`src/rtl/usb_rx_bit_timer.sv`:
```
// usb_rx_bit_timer
//   Receive-side bit timing and bit-unstuffing for the USB full-speed receiver.
//   It recovers bit timing from an oversampled clock and resynchronises on
//   every line transition. It strobes the NRZI decoder, drops stuffed zeros,
//   flags stuffing violations and pulses once per 8 payload bits.
//
// Parameters
//   CLKS_PER_BIT   clk cycles per USB bit (4..16)
//   SAMPLE_POINT   phase index at which shift_enable fires (< CLKS_PER_BIT)
//
// Ports
//   clk            system clock, CLKS_PER_BIT x bit rate
//   n_rst          asynchronous active-low reset
//   rcving         packet receive in progress; low clears all counters
//   d_edge         one-cycle pulse on any D+ transition
//   d_orig         decoded NRZI bit, valid while shift_enable is high
//   shift_enable   one-cycle strobe to the decoder: sample now
//   bit_valid      one-cycle strobe: d_orig is a payload bit
//   stuff_err      one-cycle pulse: seventh consecutive 1 seen
//   byte_received  registered one-cycle pulse after the 8th payload bit
module usb_rx_bit_timer #(
    parameter int unsigned CLKS_PER_BIT = 8,
    parameter int unsigned SAMPLE_POINT = 3
) (
    input  logic clk,
    input  logic n_rst,
    input  logic rcving,
    input  logic d_edge,
    input  logic d_orig,
    output logic shift_enable,
    output logic bit_valid,
    output logic stuff_err,
    output logic byte_received
);

    localparam int unsigned PHASE_W = $clog2(CLKS_PER_BIT);
    localparam logic [PHASE_W-1:0] PHASE_LAST   = PHASE_W'(CLKS_PER_BIT - 1);
    localparam logic [PHASE_W-1:0] PHASE_SAMPLE = PHASE_W'(SAMPLE_POINT);
    localparam logic [2:0]         STUFF_SLOT   = 3'd6;
    localparam logic [2:0]         LAST_BIT     = 3'd7;

    logic [PHASE_W-1:0] phase;
    logic [PHASE_W-1:0] phase_next;
    logic [2:0]         ones;
    logic [2:0]         ones_next;
    logic [2:0]         bit_cnt;
    logic [2:0]         bit_cnt_next;
    logic               byte_next;
    logic               stuff_slot;

    // Strobe is decoded from the registered phase, so an edge arriving in
    // the sample cycle still gets its sample; the restart lands next cycle.
    always_comb begin
        shift_enable = rcving && (phase == PHASE_SAMPLE);
        stuff_slot   = (ones == STUFF_SLOT);
        bit_valid    = shift_enable && !stuff_slot;
        stuff_err    = shift_enable && stuff_slot && d_orig;
    end

    always_comb begin
        phase_next = phase + 1'b1;
        if (!rcving || d_edge || (phase == PHASE_LAST)) begin
            phase_next = '0;
        end
    end

    // The stuff slot consumes the bit whatever its value; a 1 there is the
    // violation, and the run restarts either way.
    always_comb begin
        ones_next = ones;
        if (!rcving) begin
            ones_next = '0;
        end else if (shift_enable) begin
            if (stuff_slot || !d_orig) begin
                ones_next = '0;
            end else begin
                ones_next = ones + 3'd1;
            end
        end
    end

    always_comb begin
        bit_cnt_next = bit_cnt;
        byte_next    = 1'b0;
        if (!rcving) begin
            bit_cnt_next = '0;
        end else if (bit_valid) begin
            bit_cnt_next = bit_cnt + 3'd1;
            byte_next    = (bit_cnt == LAST_BIT);
        end
    end

    always_ff @(posedge clk or negedge n_rst) begin
        if (!n_rst) begin
            phase         <= '0;
            ones          <= '0;
            bit_cnt       <= '0;
            byte_received <= 1'b0;
        end else begin
            phase         <= phase_next;
            ones          <= ones_next;
            bit_cnt       <= bit_cnt_next;
            byte_received <= byte_next;
        end
    end

endmodule
```
`config.mk`:
```
export PLATFORM = asap7
export DESIGN_NAME = usb_rx_bit_timer
export DESIGN_NICKNAME = d
export VERILOG_FILES = /design/src/rtl/usb_rx_bit_timer.sv
export SDC_FILE = /design/constraint.sdc
export NUM_CORES = 1
export LEC_CHECK = 0
export BUFFER_PORTS_ARGS = -buffer_cell BUFx2_ASAP7_75t_R
export CORE_AREA = 1.5 1.5 5.6 5.8
export CORNER = WC
export DETAILED_ROUTE_END_ITERATION = 8
export DIE_AREA = 0 0 7.1 7.3
export PLACE_DENSITY_LB_ADDON = 0.25
export SYNTH_ARGS = -nofsm -noshare
export SYNTH_HDL_FRONTEND = slang
export SYNTH_SLANG_ARGS = --single-unit
```
`constraint.sdc`:
```
# times in ps, capacitances in fF
create_clock -name clk -period 370 [get_ports clk]
set_input_delay 37 -clock clk [delete_from_list [all_inputs] [get_ports clk]]
set_output_delay 37 -clock clk [all_outputs]
set_load 2 [all_outputs]
```
`asap7_excerpts/config.mk`:
```
# From asap7/config.mk (excerpt)
# The design's config.mk overrides what is set with ?=.
export DONT_USE_CELLS          = *x1p*_ASAP7* *xp*_ASAP7*
export DONT_USE_CELLS          += SDF* ICG*
export IO_PLACER_H             ?= M4
export IO_PLACER_V             ?= M5
export PLACE_DENSITY ?= 0.60
export MIN_ROUTING_LAYER       ?= M2
export MIN_CLK_ROUTING_LAYER   ?= M4
export MAX_ROUTING_LAYER       ?= M7
```
`asap7_excerpts/tech.lef`:
```
# From asap7/lef/asap7_tech_1x_201209.lef (excerpt)
LAYER M2
  TYPE ROUTING ;
  DIRECTION HORIZONTAL ;
  WIDTH 0.018 ;
  PITCH 0.045 0.036 ;
END M2
LAYER M3
  TYPE ROUTING ;
  DIRECTION VERTICAL ;
  PITCH 0.036 ;
  WIDTH 0.018 ;
END M3
LAYER M4
  TYPE ROUTING ;
  DIRECTION HORIZONTAL ;
  PITCH 0.048 ;
  WIDTH 0.024 ;
END M4
LAYER M5
  TYPE ROUTING ;
  DIRECTION VERTICAL ;
  PITCH 0.048 ;
  WIDTH 0.024 ;
END M5
LAYER M6
  TYPE ROUTING ;
  DIRECTION HORIZONTAL ;
  PITCH 0.064 ;
  WIDTH 0.032 ;
END M6
LAYER M7
  TYPE ROUTING ;
  DIRECTION VERTICAL ;
  PITCH 0.064 ;
  WIDTH 0.032 ;
  TYPE ROUTING ;
  DIRECTION VERTICAL ;
END M7
# From asap7/lef/asap7sc7p5t_28_R_1x_220121a.lef (excerpt)
SITE asap7sc7p5t
  CLASS CORE ;
  SIZE 0.054 BY 0.270 ;
END asap7sc7p5t
```
`asap7_excerpts/setRC.tcl`:
```
# From asap7/setRC.tcl (excerpt)
# Resistance in kohm and capacitance in fF, per um of wire. Final timing uses extracted values instead.
set_layer_rc -layer M2 -resistance 4.62311E-02 -capacitance 1.84542E-01
set_layer_rc -layer M3 -resistance 3.63251E-02 -capacitance 1.53955E-01
set_layer_rc -layer M4 -resistance 2.03083E-02 -capacitance 1.89434E-01
set_layer_rc -layer M5 -resistance 1.93005E-02 -capacitance 1.71593E-01
set_layer_rc -layer M6 -resistance 1.18619E-02 -capacitance 1.76146E-01
set_layer_rc -layer M7 -resistance 1.25311E-02 -capacitance 1.47030E-01
set_wire_rc -signal -resistance 3.23151E-02 -capacitance 1.73323E-01
set_wire_rc -clock -resistance 5.13971E-02 -capacitance 1.44549E-01
```
`asap7_excerpts/cells.lib`:
```
/* Parts of the Liberty data used for synthesis and timing (excerpt, values as in the source). It
   holds, for a selection of cell families, the type with the most instances after synthesis of the
   first run. It also covers part of the worst setup path after synthesis of the first run. Delay
   tables are given for some arcs of that path. Further tables are examples, with their first few
   index points only. All files have the units and conditions of the first. Everything else is left
   out. */
/* asap7/lib/NLDM/asap7sc7p5t_INVBUF_RVT_SS_nldm_220122.lib.gz */
library (asap7sc7p5t_INVBUF_RVT_SS_nldm_211120) {
  delay_model : table_lookup;
  capacitive_load_unit (1,ff);
  leakage_power_unit : "1pW";
  time_unit : "1ps";
  voltage_unit : "1V";
  input_threshold_pct_fall : 50;
  input_threshold_pct_rise : 50;
  nom_temperature : 100;
  nom_voltage : 0.63;
  output_threshold_pct_fall : 50;
  output_threshold_pct_rise : 50;
  slew_lower_threshold_pct_fall : 10;
  slew_lower_threshold_pct_rise : 10;
  slew_upper_threshold_pct_fall : 90;
  slew_upper_threshold_pct_rise : 90;
  operating_conditions (PVT_0P63V_100C) {
    process : 1;
    temperature : 100;
    voltage : 0.63;
  }
  cell (INVx1_ASAP7_75t_R) {
    area : 0.04374;
    leakage_power () {
      value : 707.158;
    }
    pin (Y) {
      direction : output;
      function : "!A";
      max_capacitance : 46.08;
    }
    pin (A) {
      direction : input;
      capacitance : 0.578766;
    }
  }
}
/* asap7/lib/NLDM/asap7sc7p5t_OA_RVT_SS_nldm_211120.lib.gz */
library (asap7sc7p5t_OA_RVT_SS_nldm_211120) {
  cell (OA21x2_ASAP7_75t_R) {
    area : 0.10206;
    leakage_power () {
      value : 2495.68;
    }
    pin (Y) {
      direction : output;
      function : "(A1 * B) + (A2 * B)";
      max_capacitance : 92.16;
    }
    pin (A1) {
      direction : input;
      capacitance : 0.513005;
    }
    pin (A2) {
      direction : input;
      capacitance : 0.542924;
    }
    pin (B) {
      direction : input;
      capacitance : 0.531608;
    }
  }
}
/* asap7/lib/NLDM/asap7sc7p5t_SEQ_RVT_SS_nldm_220123.lib */
library (asap7sc7p5t_SEQ_RVT_SS_nldm_220123) {
  lu_table_template (delay_template_7x7) {
    variable_1 : input_net_transition;
    variable_2 : total_output_net_capacitance;
  }
  power_lut_template (passive_power_template_7x1) {
    variable_1 : input_transition_time;
  }
  cell (DFFASRHQNx1_ASAP7_75t_R) {
    area : 0.37908;
    leakage_power () {
      value : 4004.39;
    }
    pin (QN) {
      direction : output;
      function : "IQN";
      max_capacitance : 46.08;
      timing () {
        related_pin : "CLK";
        timing_sense : non_unate;
        timing_type : rising_edge;
        cell_fall (delay_template_7x7) {
          index_1 ("5, 10, 20, 40, 80, 160, 320");
          index_2 ("0.72, 1.44, 2.88, 5.76, 11.52, 23.04, 46.08");
          values ( \
            "80.3453, 89.6984, 103.894, 124.444, 157.11, 215.258, 327.35", \
            "82.1774, 91.5516, 105.75, 126.286, 158.988, 217.08, 329.112", \
            "85.879, 95.2297, 109.433, 129.978, 162.66, 220.817, 332.963", \
            "92.7843, 102.134, 116.347, 136.878, 169.595, 227.733, 339.94", \
            "103.8, 113.186, 127.4, 147.952, 180.674, 238.76, 350.848", \
            "119.48, 128.851, 143.06, 163.615, 196.357, 254.443, 366.515", \
            "141.763, 151.05, 165.217, 185.76, 218.484, 276.574, 388.898" \
          );
        }
      }
    }
    pin (CLK) {
      direction : input;
      capacitance : 0.433982;
      internal_power () {
        when : "(!D * !RESETN * !SETN * !QN)";
        rise_power (passive_power_template_7x1) {
          index_1 ("5, 10, 20");
          values ( \
            "0.212268, 0.210696, 0.208206" \
          );
        }
      }
    }
    pin (D) {
      direction : input;
      capacitance : 0.527811;
    }
    pin (RESETN) {
      direction : input;
      capacitance : 0.704025;
    }
    pin (SETN) {
      direction : input;
      capacitance : 1.02641;
    }
    ff (IQN,IQNN) {
      clear : "!SETN";
      clocked_on : "CLK";
      next_state : "!D";
      preset : "!RESETN";
    }
  }
}
/* asap7/lib/NLDM/asap7sc7p5t_SIMPLE_RVT_SS_nldm_211120.lib.gz */
library (asap7sc7p5t_SIMPLE_RVT_SS_nldm_211120) {
  lu_table_template (delay_template_7x7_x1) {
    variable_1 : input_net_transition;
    variable_2 : total_output_net_capacitance;
  }
  power_lut_template (power_template_7x7_x1) {
    variable_1 : input_transition_time;
    variable_2 : total_output_net_capacitance;
  }
  cell (AND3x1_ASAP7_75t_R) {
    area : 0.08748;
    leakage_power () {
      value : 1507.8;
    }
    pin (Y) {
      direction : output;
      function : "(A * B * C)";
      max_capacitance : 46.08;
      timing () {
        related_pin : "C";
        timing_sense : positive_unate;
        timing_type : combinational;
        cell_rise (delay_template_7x7_x1) {
          index_1 ("5, 10, 20, 40, 80, 160, 320");
          index_2 ("0.72, 1.44, 2.88, 5.76, 11.52, 23.04, 46.08");
          values ( \
            "34.1671, 40.0659, 50.325, 69.287, 106.292, 179.949, 327.05", \
            "35.3801, 41.2775, 51.5243, 70.4893, 107.495, 181.143, 328.236", \
            "37.4584, 43.3285, 53.571, 72.5493, 109.565, 183.218, 330.315", \
            "41.2338, 47.1267, 57.3482, 76.3289, 113.352, 187.009, 334.128", \
            "47.3412, 53.3992, 63.8947, 83.0765, 120.132, 193.68, 340.797", \
            "56.6691, 63.0106, 73.7099, 93.0475, 130.483, 204.179, 351.303", \
            "70.0145, 76.8904, 88.2058, 107.824, 145.312, 219.354, 366.719" \
          );
        }
      }
      internal_power () {
        related_pin : "C";
        rise_power (power_template_7x7_x1) {
          index_1 ("5, 10");
          index_2 ("0.72, 1.44, 2.88");
          values ( \
            "0.080771, 0.0837725, 0.0868587", \
            "0.0788434, 0.0817782, 0.0848613" \
          );
        }
      }
    }
    pin (A) {
      direction : input;
      capacitance : 0.548668;
    }
    pin (B) {
      direction : input;
      capacitance : 0.511133;
    }
    pin (C) {
      direction : input;
      capacitance : 0.510343;
    }
  }
}
```
; Word-level counts from Yosys, hierarchy flattened
; Cells that the tools add are included.
[totals]
regBits = 10
input_bits = 5
out_inout_bits = 4
elab_cells = 31
[op_classes]
add_sub_neg = 3
n_eq_ne = 6
mux = 8
reduce_logical = 10
[op_table]
columns = op, n
row1 = $mux W3, 6
row2 = $add A3 B1 Y3 const B, 3
row3 = $eq A3 B3 Y1 const B, 3
row4 = $logic_and A1 B1 Y1, 4
row5 = $ne A2 B1 Y1 const B, 2
row6 = $eq A3 B2 Y1 const B, 1
row7 = $logic_not A1 Y1, 3
row8 = $logic_or A1 B1 Y1, 3
row9 = $mux W1, 2

; Depth between registers and ports, before layout
; Gate-level depths: netlist of the first run.
[logic_depth]
ltp_word = 5
ltp_mapped = 7
mapped_depth_nobuf = 5

; Least setup slack after synthesis of the first run
; Ideal clock, no wire load.
[synth_timing]
kind = register to register
from = register phase[0]
to = register ones[1]
setup_ps = 32.4
t_arrival_ps = 317.4
t_required_ps = 337.6
path_slack_ps = 20.2
path_stages_with_launch = 7
n_path_buf = 1
synth_period_minus_slack_ps = 349.8
cell_sequence = DFFASRHQNx1 > OR2x6 > OR2x6 > INVx4 > AND3x1 > OA211x2 > BUFx6f
[synth_between]
elab_chain_len = 3
[synth_lines]
columns = element, line_no
row1 = start: declaration, 42  ; logic [PHASE_W-1:0] phase;
row2 = start signal: assignment, 100  ; phase <= phase_next;
row3 = $eq A3 B2 Y1, 54  ; shift_enable = rcving && (phase == PHASE_SAMPLE);
row4 = $logic_and A1 B1 Y1, 54
row5 = via shift_enable, 30  ; output logic shift_enable,
row6 = $ne A2 B1 Y1 (no line), --
row7 = end signal: assignment, 101  ; ones <= ones_next;
row8 = end: declaration, 44  ; logic [2:0] ones;
; The timed path passes the listed nets, and every way through them passes these cells.
; A chain may end at the register's enable or synchronous reset.

; Worst setup path in the final report of the first run
[layout_timing]
from = register phase[1]
to = output port stuff_err
[layout_between]
elab_chain_len = 4
[layout_lines]
columns = element, line_no
row1 = $eq A3 B2 Y1, 54
row2 = $logic_and A1 B1 Y1, 54
row3 = $logic_and A1 B1 Y1 (2 in series), 57  ; stuff_err = shift_enable && stuff_slot && d_orig;
row4 = end: declaration, 32  ; output logic stuff_err,
; Every way passes these cells.

; The excerpt's cells in the synthesized netlist of the first run
[synth_cell_usage]
columns = cell_type, n, area_um2
row1 = DFFASRHQNx1, 10, 3.791
row2 = AND3x1, 7, 0.612
row3 = INVx1, 7, 0.306
row4 = OA21x2, 3, 0.306
row5 = other types (21), 29, 3.222
row6 = all cells, 56, 8.238

; Cell delays on the worst setup path before layout of the first run
; Ideal clock, no wire load.
[synth_path_start]
kind = register to register
launch_clk_at_ps = 0.0
[synth_arcs]
columns = cell_type, pins, edge_in_out, input_transition_ps, output_load_fF, cell_delay_ps, out_arrival_ps
row1 = DFFASRHQNx1, CLK -> QN, rise -> fall, 0.0, 2.89, 102.1, 102.1
row2 = OR2x6, A -> Y, fall -> fall, 60.2, 2.68, 54.2, 156.3
row3 = OR2x6, A -> Y, fall -> fall, 18.8, 3.70, 43.4, 199.7
row4 = INVx4, A -> Y, fall -> rise, 19.6, 3.53, 15.5, 215.2
row5 = AND3x1, C -> Y, rise -> rise, 18.0, 0.85, 38.1, 253.4
row6 = OA211x2, A2 -> Y, rise -> rise, 22.4, 1.12, 40.9, 294.2
row7 = BUFx6f, A -> Y, rise -> rise, 20.4, 0.53, 23.2, 317.4
[synth_capture]
t_arrival_ps = 317.4
t_required_ps = 337.6
path_slack_ps = 20.2

==> results.yml, run 1 <==
timing:
  period_needed_ps: 370
  fin_crit_sh_pct: 100
  rsz0062_at_grt: "true"
  setup_tns_ps: -0.102
  fmax_mhz: 2700
  setup_violations: 1
  clock_skew_ps: 3.89
  slew_viol_final: 0
  slew_headroom_pct: 76.6
  hold_viol: 0
  worstMarginPinSlew_ps: 74.8
  post-route-worst-setup-slack_ps: -0.102
status:
  status: "complete, but fails checks"
  violations: "negative setup slack"
power:
  leakage_nw: 123
  p_per_area_nw_per_um2: 3080
  total_power_mw: 0.0330
  peakVddDrop_mv: 0.878
synthesis:
  synthTopCellsByArea: "DFFASRHQNx1, AND3x1, OR2x6"
  yosysTopAreaCell: "DFFASRHQNx1"
  syn_area_per_cell_sq_um: 0.147
  synth_top_area_share_pct: 46.0
  yosysUniqueCellTypes: 25
  netlist_area_sq_um: 8.24
  synth_common_cells: "DFFASRHQNx1, AND3x1, INVx1"
  synthCells: 56
  ys_seq_elements: 10
  ys_seq_area_share_pct: 46.0
  yosys_warnings: 1
  synth_ff_type: "DFFASRHQNx1"
  yosysMostFrequentCell: "DFFASRHQNx1"
  postSynth.asyncResetShare_pct: 100
layout:
  multi_input_area_sq_um: 3.53
  synthToLayoutAreaGrowth_pct: 30.1
  fill_cells: 91
  nNetsFinal: 89
  antenna_cells: 0
  final_layout_size_suffix_gt1_share_pct: 43.9
  regArea_sq_um: 3.79
detailed_routing:
  drtPass1Iterations: 2
  wl_per_cell_microns: 1.15
  drt_iter0_drc: 18
  vias: 550
  viasPerCell: 4.91
  wl_microns: 129
  drt.antenna.violating_nets: 0
  drc: 0
placement:
  port_buffers: 8
  dp_slack_ps: 36.5
  gp_congestion: 0.498
  place_hpwl_microns: 94.8
worst_setup_path:
  r2r_end: "bit_cnt[2]$_DFFE_PN0P_"
  critPathMaxStageDelay_ps: 99
  crit_chain: "OR2x6 > OR2x6 > INVx4 > AND4x1 > BUFx3"
  critPathLaunchType: "flip-flop"
  critPathMostFrequentCell: "OR2x6"
  cp_max_fo: 2
  r2r_slack_ps: 13
  timing.rr.start: "phase[1]$_DFF_PN0_"
  cpMaxStageDelayCell: "DFFASRHQNx1"
  path_delay_family: "simple AND/OR/NAND/NOR gates"
  reg2reg_depth: 7
  path_class: "flip-flop to output port"
  arrival_ps: 333
  required_ps: 333
  path_buf_inv: 2
  cp-end-kind: "output port"
clocking:
  cts_root_buf: "BUFx2"
  cts_sinks: 10
  cts_buffer_depth: 2
  cts_buffers: 3
  clkTransAtPathRegs_ps: 26
  clk_latency_ps: 56
  cts_tree: "done"
  htreeDepth: 1
global_route:
  grt_pass1_wl_microns: 219
  grt_pass1_vias: 533
  grt_start_max_net_pins: 11
  gr-total-overflow: 0
  grt_usage_pct: 3.46
floorplanning:
  initial_core_util_pct: 50.2
  ios: 9
  design.die.area_sq_um: 51.8
  rows: 15
  coreArea_sq_um: 16.4
  die_h_microns: 7.30
  die_w_microns: 7.10
min_path:
  hold_path.class: "primary input to flip-flop"
  min_to: "phase[1]$_DFF_PN0_"
  hold_depth: 3
  worstHoldStart: "d_edge"
flow_run:
  drv_cap: 0
## routing by layer
layer  GRT usage [%]  vias to the layer above  wire [microns]
M1                 -                      221               -
M2              6.75                      310              53
M3              5.93                       17              58
M4              1.62                        2              12
M5              2.97                        0               5
M6                 0                        0               0
M7                 0                        -               0
## cells by family after synthesis
logic type | count (synthesis) | synth area share [%]
and+or+nand+nor | 21 | 25.5
buffers and inverters | 13 | 10.6
DFF | 10 | 46.0
AOI/OAI and AO/OA | 9 | 13.3
xor gates and xnor gates | 2 | 4.07
other | 1 | 0.531
## flip-flops by register name, summed over array words and instances, names as in the netlist
register and count:
bit_cnt 3, byte_received 1, ones 3, phase 3
## worst min-delay path, stage by stage
cell and delay [ps]:
BUFx2 19, INVx1 14, AND3x1 25
## cell usage in the layout, fill, tap and decap left out, types with 2 or more instances in the layout
cell type and count:
AND4x1 2, OR2x6 2, OR3x1 2, BUFx3 2
NOR2x1 3, AND2x2 3, OA21x2 3, BUFx2 18
INVx1 7, TIEHIx1 10, AND3x1 7, OA211x2 2
DFFASRHQNx1 10
## stage by stage
stage / util [%] / instance area [sq um] / hold slack (ps) / std cells
after floorplan: - / 8.63 / 8.75 / 65
after global placement: 58.9 / 9.67 / 45.3 / 99
after detailed placement: 58.9 / 9.67 / 45.6 / 99
after CTS: 64.0 / 10.5 / 0.525 / 109
after global routing: 65.3 / 10.7 / 12.3 / 112
final: 65.3 / 10.7 / 15.5 / 112
## worst max-delay path by stage
stage	to	startpoint	slack, ps	cells past startpoint
3_5_place_dp	bit_cnt[2]$_DFFE_PN0P_	phase[0]$_DFF_PN0_	36	5
6_report	stuff_err	phase[1]$_DFF_PN0_	-0.1	5
3_3_place_gp	stuff_err	phase[0]$_DFF_PN0_	41	5
5_1_grt	stuff_err	phase[0]$_DFF_PN0_	-10	5
4_1_cts	stuff_err	phase[1]$_DFF_PN0_	-1	5
2_1_floorplan	ones[1]$_DFFE_PN0P_	phase[0]$_DFF_PN0_	20	6
## power by group
group | total (mW) | switching, mW | leakage (nW) | internal (mW)
clock | 0.0141 | 0.00761 | 2.83 | 0.00648
combinational | 0.00436 | 0.00245 | 102 | 0.00181
sequential | 0.0145 | 0.000211 | 18.3 | 0.0143
total | 0.0330 | 0.0103 | 123 | 0.0226
## layout make-up
class / instances / share of cell area (%)
flip-flops and latches: 10 / 35.4
multi-input cells: 32 / 32.9
repair buffers: 18 / 13.2
well taps: 30 / 8.16
inverters: 9 / 4.22
tie cells: 10 / 4.08
clock buffers: 3 / 2.04
## what timing repair did
action                                  4_1_cts  5_1_grt
endpoints found under the setup margin        1        2
setup buffers                                 6        2
hold endpoints to repair                     10       10
pin swaps                                     2        0
hold buffers                                  1        1
gates resized for setup                       1        0
Note: power is estimated with default switching activity, not from simulation.
==> run 2: changes to the inputs <==
==> constraint.sdc (replaced) <==
# times in ps, capacitances in fF
create_clock -name clk -period 370 [get_ports clk]
set_input_delay 37 -clock clk [delete_from_list [all_inputs] [get_ports clk]]
set_output_delay 37 -clock clk [all_outputs]
set_load 0.5 [all_outputs]
==> results.yml, run 2 (synthesis results as in run 1) <==
status:
  status: "complete, no violations"
worst_setup_path:
  cp-end-kind: "output port"
  critPathLaunchType: "flip-flop"
  path_buf_inv: 2
  r2r_slack_ps: 12
  critPathMaxStageDelay_ps: 100
  arrival_ps: 332
  crit_start: "phase[0]$_DFF_PN0_"
  required_ps: 333
  cp_max_fo: 2
  cpMaxStageDelayCell: "DFFASRHQNx1"
  crit_chain: "OR2x6 > OR2x6 > INVx4 > AND4x1 > BUFx3"
  critPathMostFrequentCell: "OR2x6"
  path_delay_family: "simple AND/OR/NAND/NOR gates"
  timing.rr.start: "phase[0]$_DFF_PN0_"
  path_class: "flip-flop to output port"
detailed_routing:
  drt.antenna.violating_nets: 0
  m2Wirelength_microns: 49
  viasPerCell: 4.84
  drtPass1Iterations: 2
  wl_per_cell_microns: 1.12
  wl_m4_microns: 10
  wl_microns: 125
  drt_iter0_drc: 11
  top_layer: "M5"
  m3_length_microns: 57
  drc: 0
  vias: 542
floorplanning:
  coreArea_sq_um: 16.4
  initial_core_util_pct: 50.2
  design.die.area_sq_um: 51.8
  die_w_microns: 7.10
  die_h_microns: 7.30
  rows: 15
  ios: 9
timing:
  slew_viol_final: 0
  period_needed_ps: 369
  setup_tns_ps: 0
  clock_skew_ps: 3.59
  hold_viol: 0
  fmax_mhz: 2710
  fin_crit_sh_pct: 99.9
  setup_violations: 0
  rsz0062_at_grt: "true"
  slew_headroom_pct: 76.3
  worstMarginPinSlew_ps: 76.0
flow_run:
  drv_cap: 0
power:
  p_clk_share_pct: 42.4
  swShare_pct: 30.9
  leakage_nw: 124
  peakVddDrop_mv: 0.954
  p_sw_mw: 0.0102
  p_per_area_nw_per_um2: 3080
  p_int_mw: 0.0227
  power_frac_seq_pct: 44.0
  share_comb_of_total_power_pct: 13.6
clocking:
  htreeDepth: 1
  clk_latency_ps: 56
  clkTransAtPathRegs_ps: 27
  cts_buffer_depth: 2
  cts_sinks: 10
  cts_tree: "done"
  cts_root_buf: "BUFx2"
  cts_buffers: 3
layout:
  antenna_cells: 0
  final_layout_size_suffix_gt1_share_pct: 43.9
  synthToLayoutAreaGrowth_pct: 29.9
  nNetsFinal: 89
  final_cell_mix: "BUFx2, DFFASRHQNx1, TIEHIx1, INVx1, AND3x1"
  instances_no_fill: 112
  final_common_cell: "BUFx2"
  top_regs: "bit_cnt: 3 flops, ones: 3 flops, phase: 3 flops"
global_route:
  grt_start_max_net_pins: 11
  grt_usage_pct: 3.24
  gr-total-overflow: 0
  grt_pass1_vias: 517
  grt_pass1_wl_microns: 206
placement:
  port_buffers: 8
  place_hpwl_microns: 92.1
  gp_congestion: 0.490
  numPlacedInstances: 99
min_path:
  hold_path.class: "primary input to flip-flop"
  worstHoldStart: "d_edge"
-- run 2: changes by cell type in the layout (fill, tap and decap cells not counted) --
cell,before,now
BUFx6f,1,0
INVx3,0,1
INVx2,1,0
BUFx2,18,16
BUFx3,2,5
-- run 2: layer usage --
metal  global-route usage (%)  vias to the layer above
M2                       5.98                      295
M4                       1.30                        4
M6                          0                        0
M3                       6.05                       22
M7                          0                        -
M1                          -                      221
M5                       2.71                        0
-- run 2: worst reg2reg max path, stage by stage, from the launching register on --
cell	delay, ps
DFFASRHQNx1	100
OR2x6	48
BUFx3	30
AO211x2	44
INVx3	16
BUFx3	27
XNOR2x1	30
AND2x2	34
-- run 2: power groups by stage --
stage	combinational [mW]	sequential, mW	clock [mW]
2_1_floorplan	0.00247	0.0150	0
3_3_place_gp	0.00354	0.0150	0
3_5_place_dp	0.00354	0.0150	0
4_1_cts	0.00413	0.0145	0.0145
5_1_grt	0.00472	0.0145	0.0154
6_report	0.00449	0.0145	0.0140
-- run 2: repair_timing --
action,CTS,global route
endpoints found under the setup margin,1,2
hold buffers,1,1
hold endpoints to repair,10,10
pin swaps,2,0
resized for setup,2,1
setup buffers,5,3
-- run 2: cell type report --
class | instances | area (sq um)
tie | 10 | 0.437
inverter | 9 | 0.467
timing repair buffer | 18 | 1.39
sequential | 10 | 3.79
clock buffer | 3 | 0.219
fill | 98 | 5.70
multi-input combinational | 32 | 3.53
tap | 30 | 0.875
-- run 2: per-stage QoR --
step,hold slack (ps),power (mW),util [%],setup WS [ps],cell area [sq um]
finish,13.3,0.0330,65.2,0.530,10.7
global route,11.9,0.0346,65.2,-8.92,10.7
CTS,0.0515,0.0331,63.2,-2.40,10.4
detailed placement,45.4,0.0186,58.9,35.3,9.67
global placement,45.3,0.0185,58.9,41.6,9.67
floorplan,8.75,0.0174,-,23.8,8.63
-- run 2: worst paths after layout --
check                      cells past startpoint                 endpoint
setup / recovery                               5                stuff_err
hold / removal                                 3       phase[2]$_DFF_PN0_
setup reg to reg                               7   bit_cnt[0]$_DFFE_PN0P_
hold reg to reg                                2  byte_received$_DFF_PN0_
max in group asynchronous                      3      ones[0]$_DFFE_PN0P_
min in group asynchronous                      3   bit_cnt[2]$_DFFE_PN0P_
==> run 3: changes to the inputs <==
Settings changed: ABC_AREA set to 1, ABC_CLOCK_PERIOD_IN_PS set to 370, CORE_AREA 1.5 1.5 5.6 5.8 to not set, CORE_MARGIN set to 1.5, CORE_UTILIZATION set to 55, DIE_AREA 0 0 7.1 7.3 to not set.
==> results.yml, run 3 <==
floorplanning:
  coreArea_sq_um: 15.5
  design.die.area_sq_um: 50.7
  initial_core_util_pct: 60.1
  rows: 14
  die_h_microns: 7.12
  ios: 9
  die_w_microns: 7.12
clocking:
  cts_hold_buf: 3
  cts_tree: "done"
  cts_resized: 0
  cts_root_buf: "BUFx2"
  cts_sinks: 10
  cts_buffer_depth: 2
  cts_setup_buffers: 0
  cts_buffers: 3
  clkTransAtPathRegs_ps: 29
  clk_latency_ps: 57
  htreeDepth: 1
synthesis:
  synth_ff_type: "DFFASRHQNx1"
  ys_seq_elements: 10
  synth_common_cells: "NAND2x1, DFFASRHQNx1, INVx1"
  synth_top_area_share_pct: 40.6
  postSynth.asyncResetShare_pct: 100
  ys_seq_area_share_pct: 40.6
  yosysTopAreaCell: "DFFASRHQNx1"
  yosysUniqueCellTypes: 19
  yosys_warnings: 1
  netlist_area_sq_um: 9.33
  synthTopCellsByArea: "DFFASRHQNx1, NAND2x1, OAI21x1"
  yosysMostFrequentCell: "NAND2x1"
  synthCells: 68
  syn_area_per_cell_sq_um: 0.137
min_path:
  hold_path.class: "primary input to async pin"
status:
  status: "complete, no violations"
layout:
  final_cell_mix: "BUFx2, NAND2x1, DFFASRHQNx1, TIEHIx1, INVx1"
  final_common_cell: "BUFx2"
  instances_no_fill: 120
  synthToLayoutAreaGrowth_pct: 25.8
  final_layout_size_suffix_gt1_share_pct: 32.6
  antenna_cells: 0
  nNetsFinal: 98
  top_regs: "bit_cnt: 3 flops, ones: 3 flops, phase: 3 flops"
timing:
  worstMarginPinSlew_ps: 85.9
  period_needed_ps: 355
  setup_violations: 0
  setup_tns_ps: 0
  rsz0062_at_grt: "false"
  clock_skew_ps: 3.60
  slew_headroom_pct: 73.2
  fin_crit_sh_pct: 96.0
  slew_viol_final: 0
  fmax_mhz: 2810
  hold_viol: 0
placement:
  port_buffers: 8
  gp_congestion: 0.531
  numPlacedInstances: 113
  place_hpwl_microns: 114
power:
  p_clk_share_pct: 45.6
  p_per_area_nw_per_um2: 4080
  p_sw_mw: 0.0146
  peakVddDrop_mv: 1.54
  share_comb_of_total_power_pct: 17.8
  power_frac_seq_pct: 36.6
  p_int_mw: 0.0332
  leakage_nw: 115
  swShare_pct: 30.4
  total_power_mw: 0.0479
global_route:
  gr-total-overflow: 0
  grt_start_max_net_pins: 9
  grt_usage_pct: 3.76
  grt_pass1_vias: 596
  grt_pass1_wl_microns: 239
worst_setup_path:
  cp-end-kind: "output port"
  arrival_ps: 318
  cp_max_fo: 4
  path_class: "flip-flop to output port"
  required_ps: 333
  critPathLaunchType: "flip-flop"
detailed_routing:
  wl_per_cell_microns: 1.16
  drtPass1Iterations: 2
  drt.antenna.violating_nets: 0
  drc: 0
  drt_iter0_drc: 8
  wl_microns: 139
  viasPerCell: 5.13
  vias: 616
flow_run:
  drv_cap: 0
==> run 3: area by class of cell <==
cell class | instances | area [sq um]
Clock buffer | 4 | 0.394
Fill cell | 87 | 3.78
Inverter | 11 | 0.525
Multi-Input combinational cell | 46 | 4.97
Sequential cell | 10 | 3.79
Tap cell | 28 | 0.816
Tie cell | 10 | 0.437
Timing Repair Buffer | 11 | 0.802
==> run 3: cells by family after synthesis <==
kind of cell / Yosys count / synth area share [%]
and+or+nand+nor: 32 / 35.0
buffers and inverters: 11 / 5.62
AOI/OAI and AO/OA: 11 / 13.1
DFF: 10 / 40.6
xor gates and xnor gates: 3 / 5.16
other: 1 / 0.469
==> run 3: per-layer routing <==
layer	track usage, %	share of wire (%)	routed length [microns]
M3	7.13	48	67
M6	0	0	0
M7	0	0	0
M2	7.56	36	50
M4	2.08	10	14
M5	1.61	4.3	6
==> run 3: critical path, stage by stage (launching register included) <==
cell and delay (ps):
DFFASRHQNx1 112, INVx2 25, NAND2x1 23, NOR2x2 29, AND3x1 43, BUFx2 28
==> run 3: power by group through the flow <==
stage | sequential [mW] | clock, mW | combinational, mW
after floorplan | 0.0178 | 0 | 0.00642
after global placement | 0.0179 | 0 | 0.00802
after detailed placement | 0.0179 | 0 | 0.00807
after CTS | 0.0175 | 0.0220 | 0.00852
after global routing | 0.0176 | 0.0232 | 0.00898
final | 0.0175 | 0.0218 | 0.00854
==> run 3: path summary, 6_finish.rpt <==
| kind | start | endpoint | slack (ps) | cells after the start |
|---|---|---|---|---|
| setup / recovery | phase[0]$_DFF_PN0_ | stuff_err | 15 | 5 |
| hold / removal | n_rst | ones[2]$_DFFE_PN0P_ | 12 | 3 |
| setup reg to reg | ones[0]$_DFFE_PN0P_ | bit_cnt[0]$_DFFE_PN0P_ | 64 | 5 |
| hold reg to reg | bit_cnt[2]$_DFFE_PN0P_ | bit_cnt[2]$_DFFE_PN0P_ | 93 | 1 |
| max in group asynchronous | n_rst | bit_cnt[0]$_DFFE_PN0P_ | 294 | 4 |
| min in group clk | d_edge | phase[0]$_DFF_PN0_ | 19 | 3 |
==> run 3: metrics by stage <==
stage / utilization (%) / setup WS (ps) / hold WS [ps] / instance area [sq um]
3_3_place_gp: 71.7 / 72.2 / 45.1 / 11.1
5_1_grt: 75.7 / 1.28 / 12.4 / 11.7
6_report: 75.7 / 14.7 / 11.6 / 11.7
2_1_floorplan: - / 77.6 / 8.75 / 9.72
3_5_place_dp: 71.7 / 67.3 / 44.9 / 11.1
4_1_cts: 75.7 / 12.6 / 10.8 / 11.7
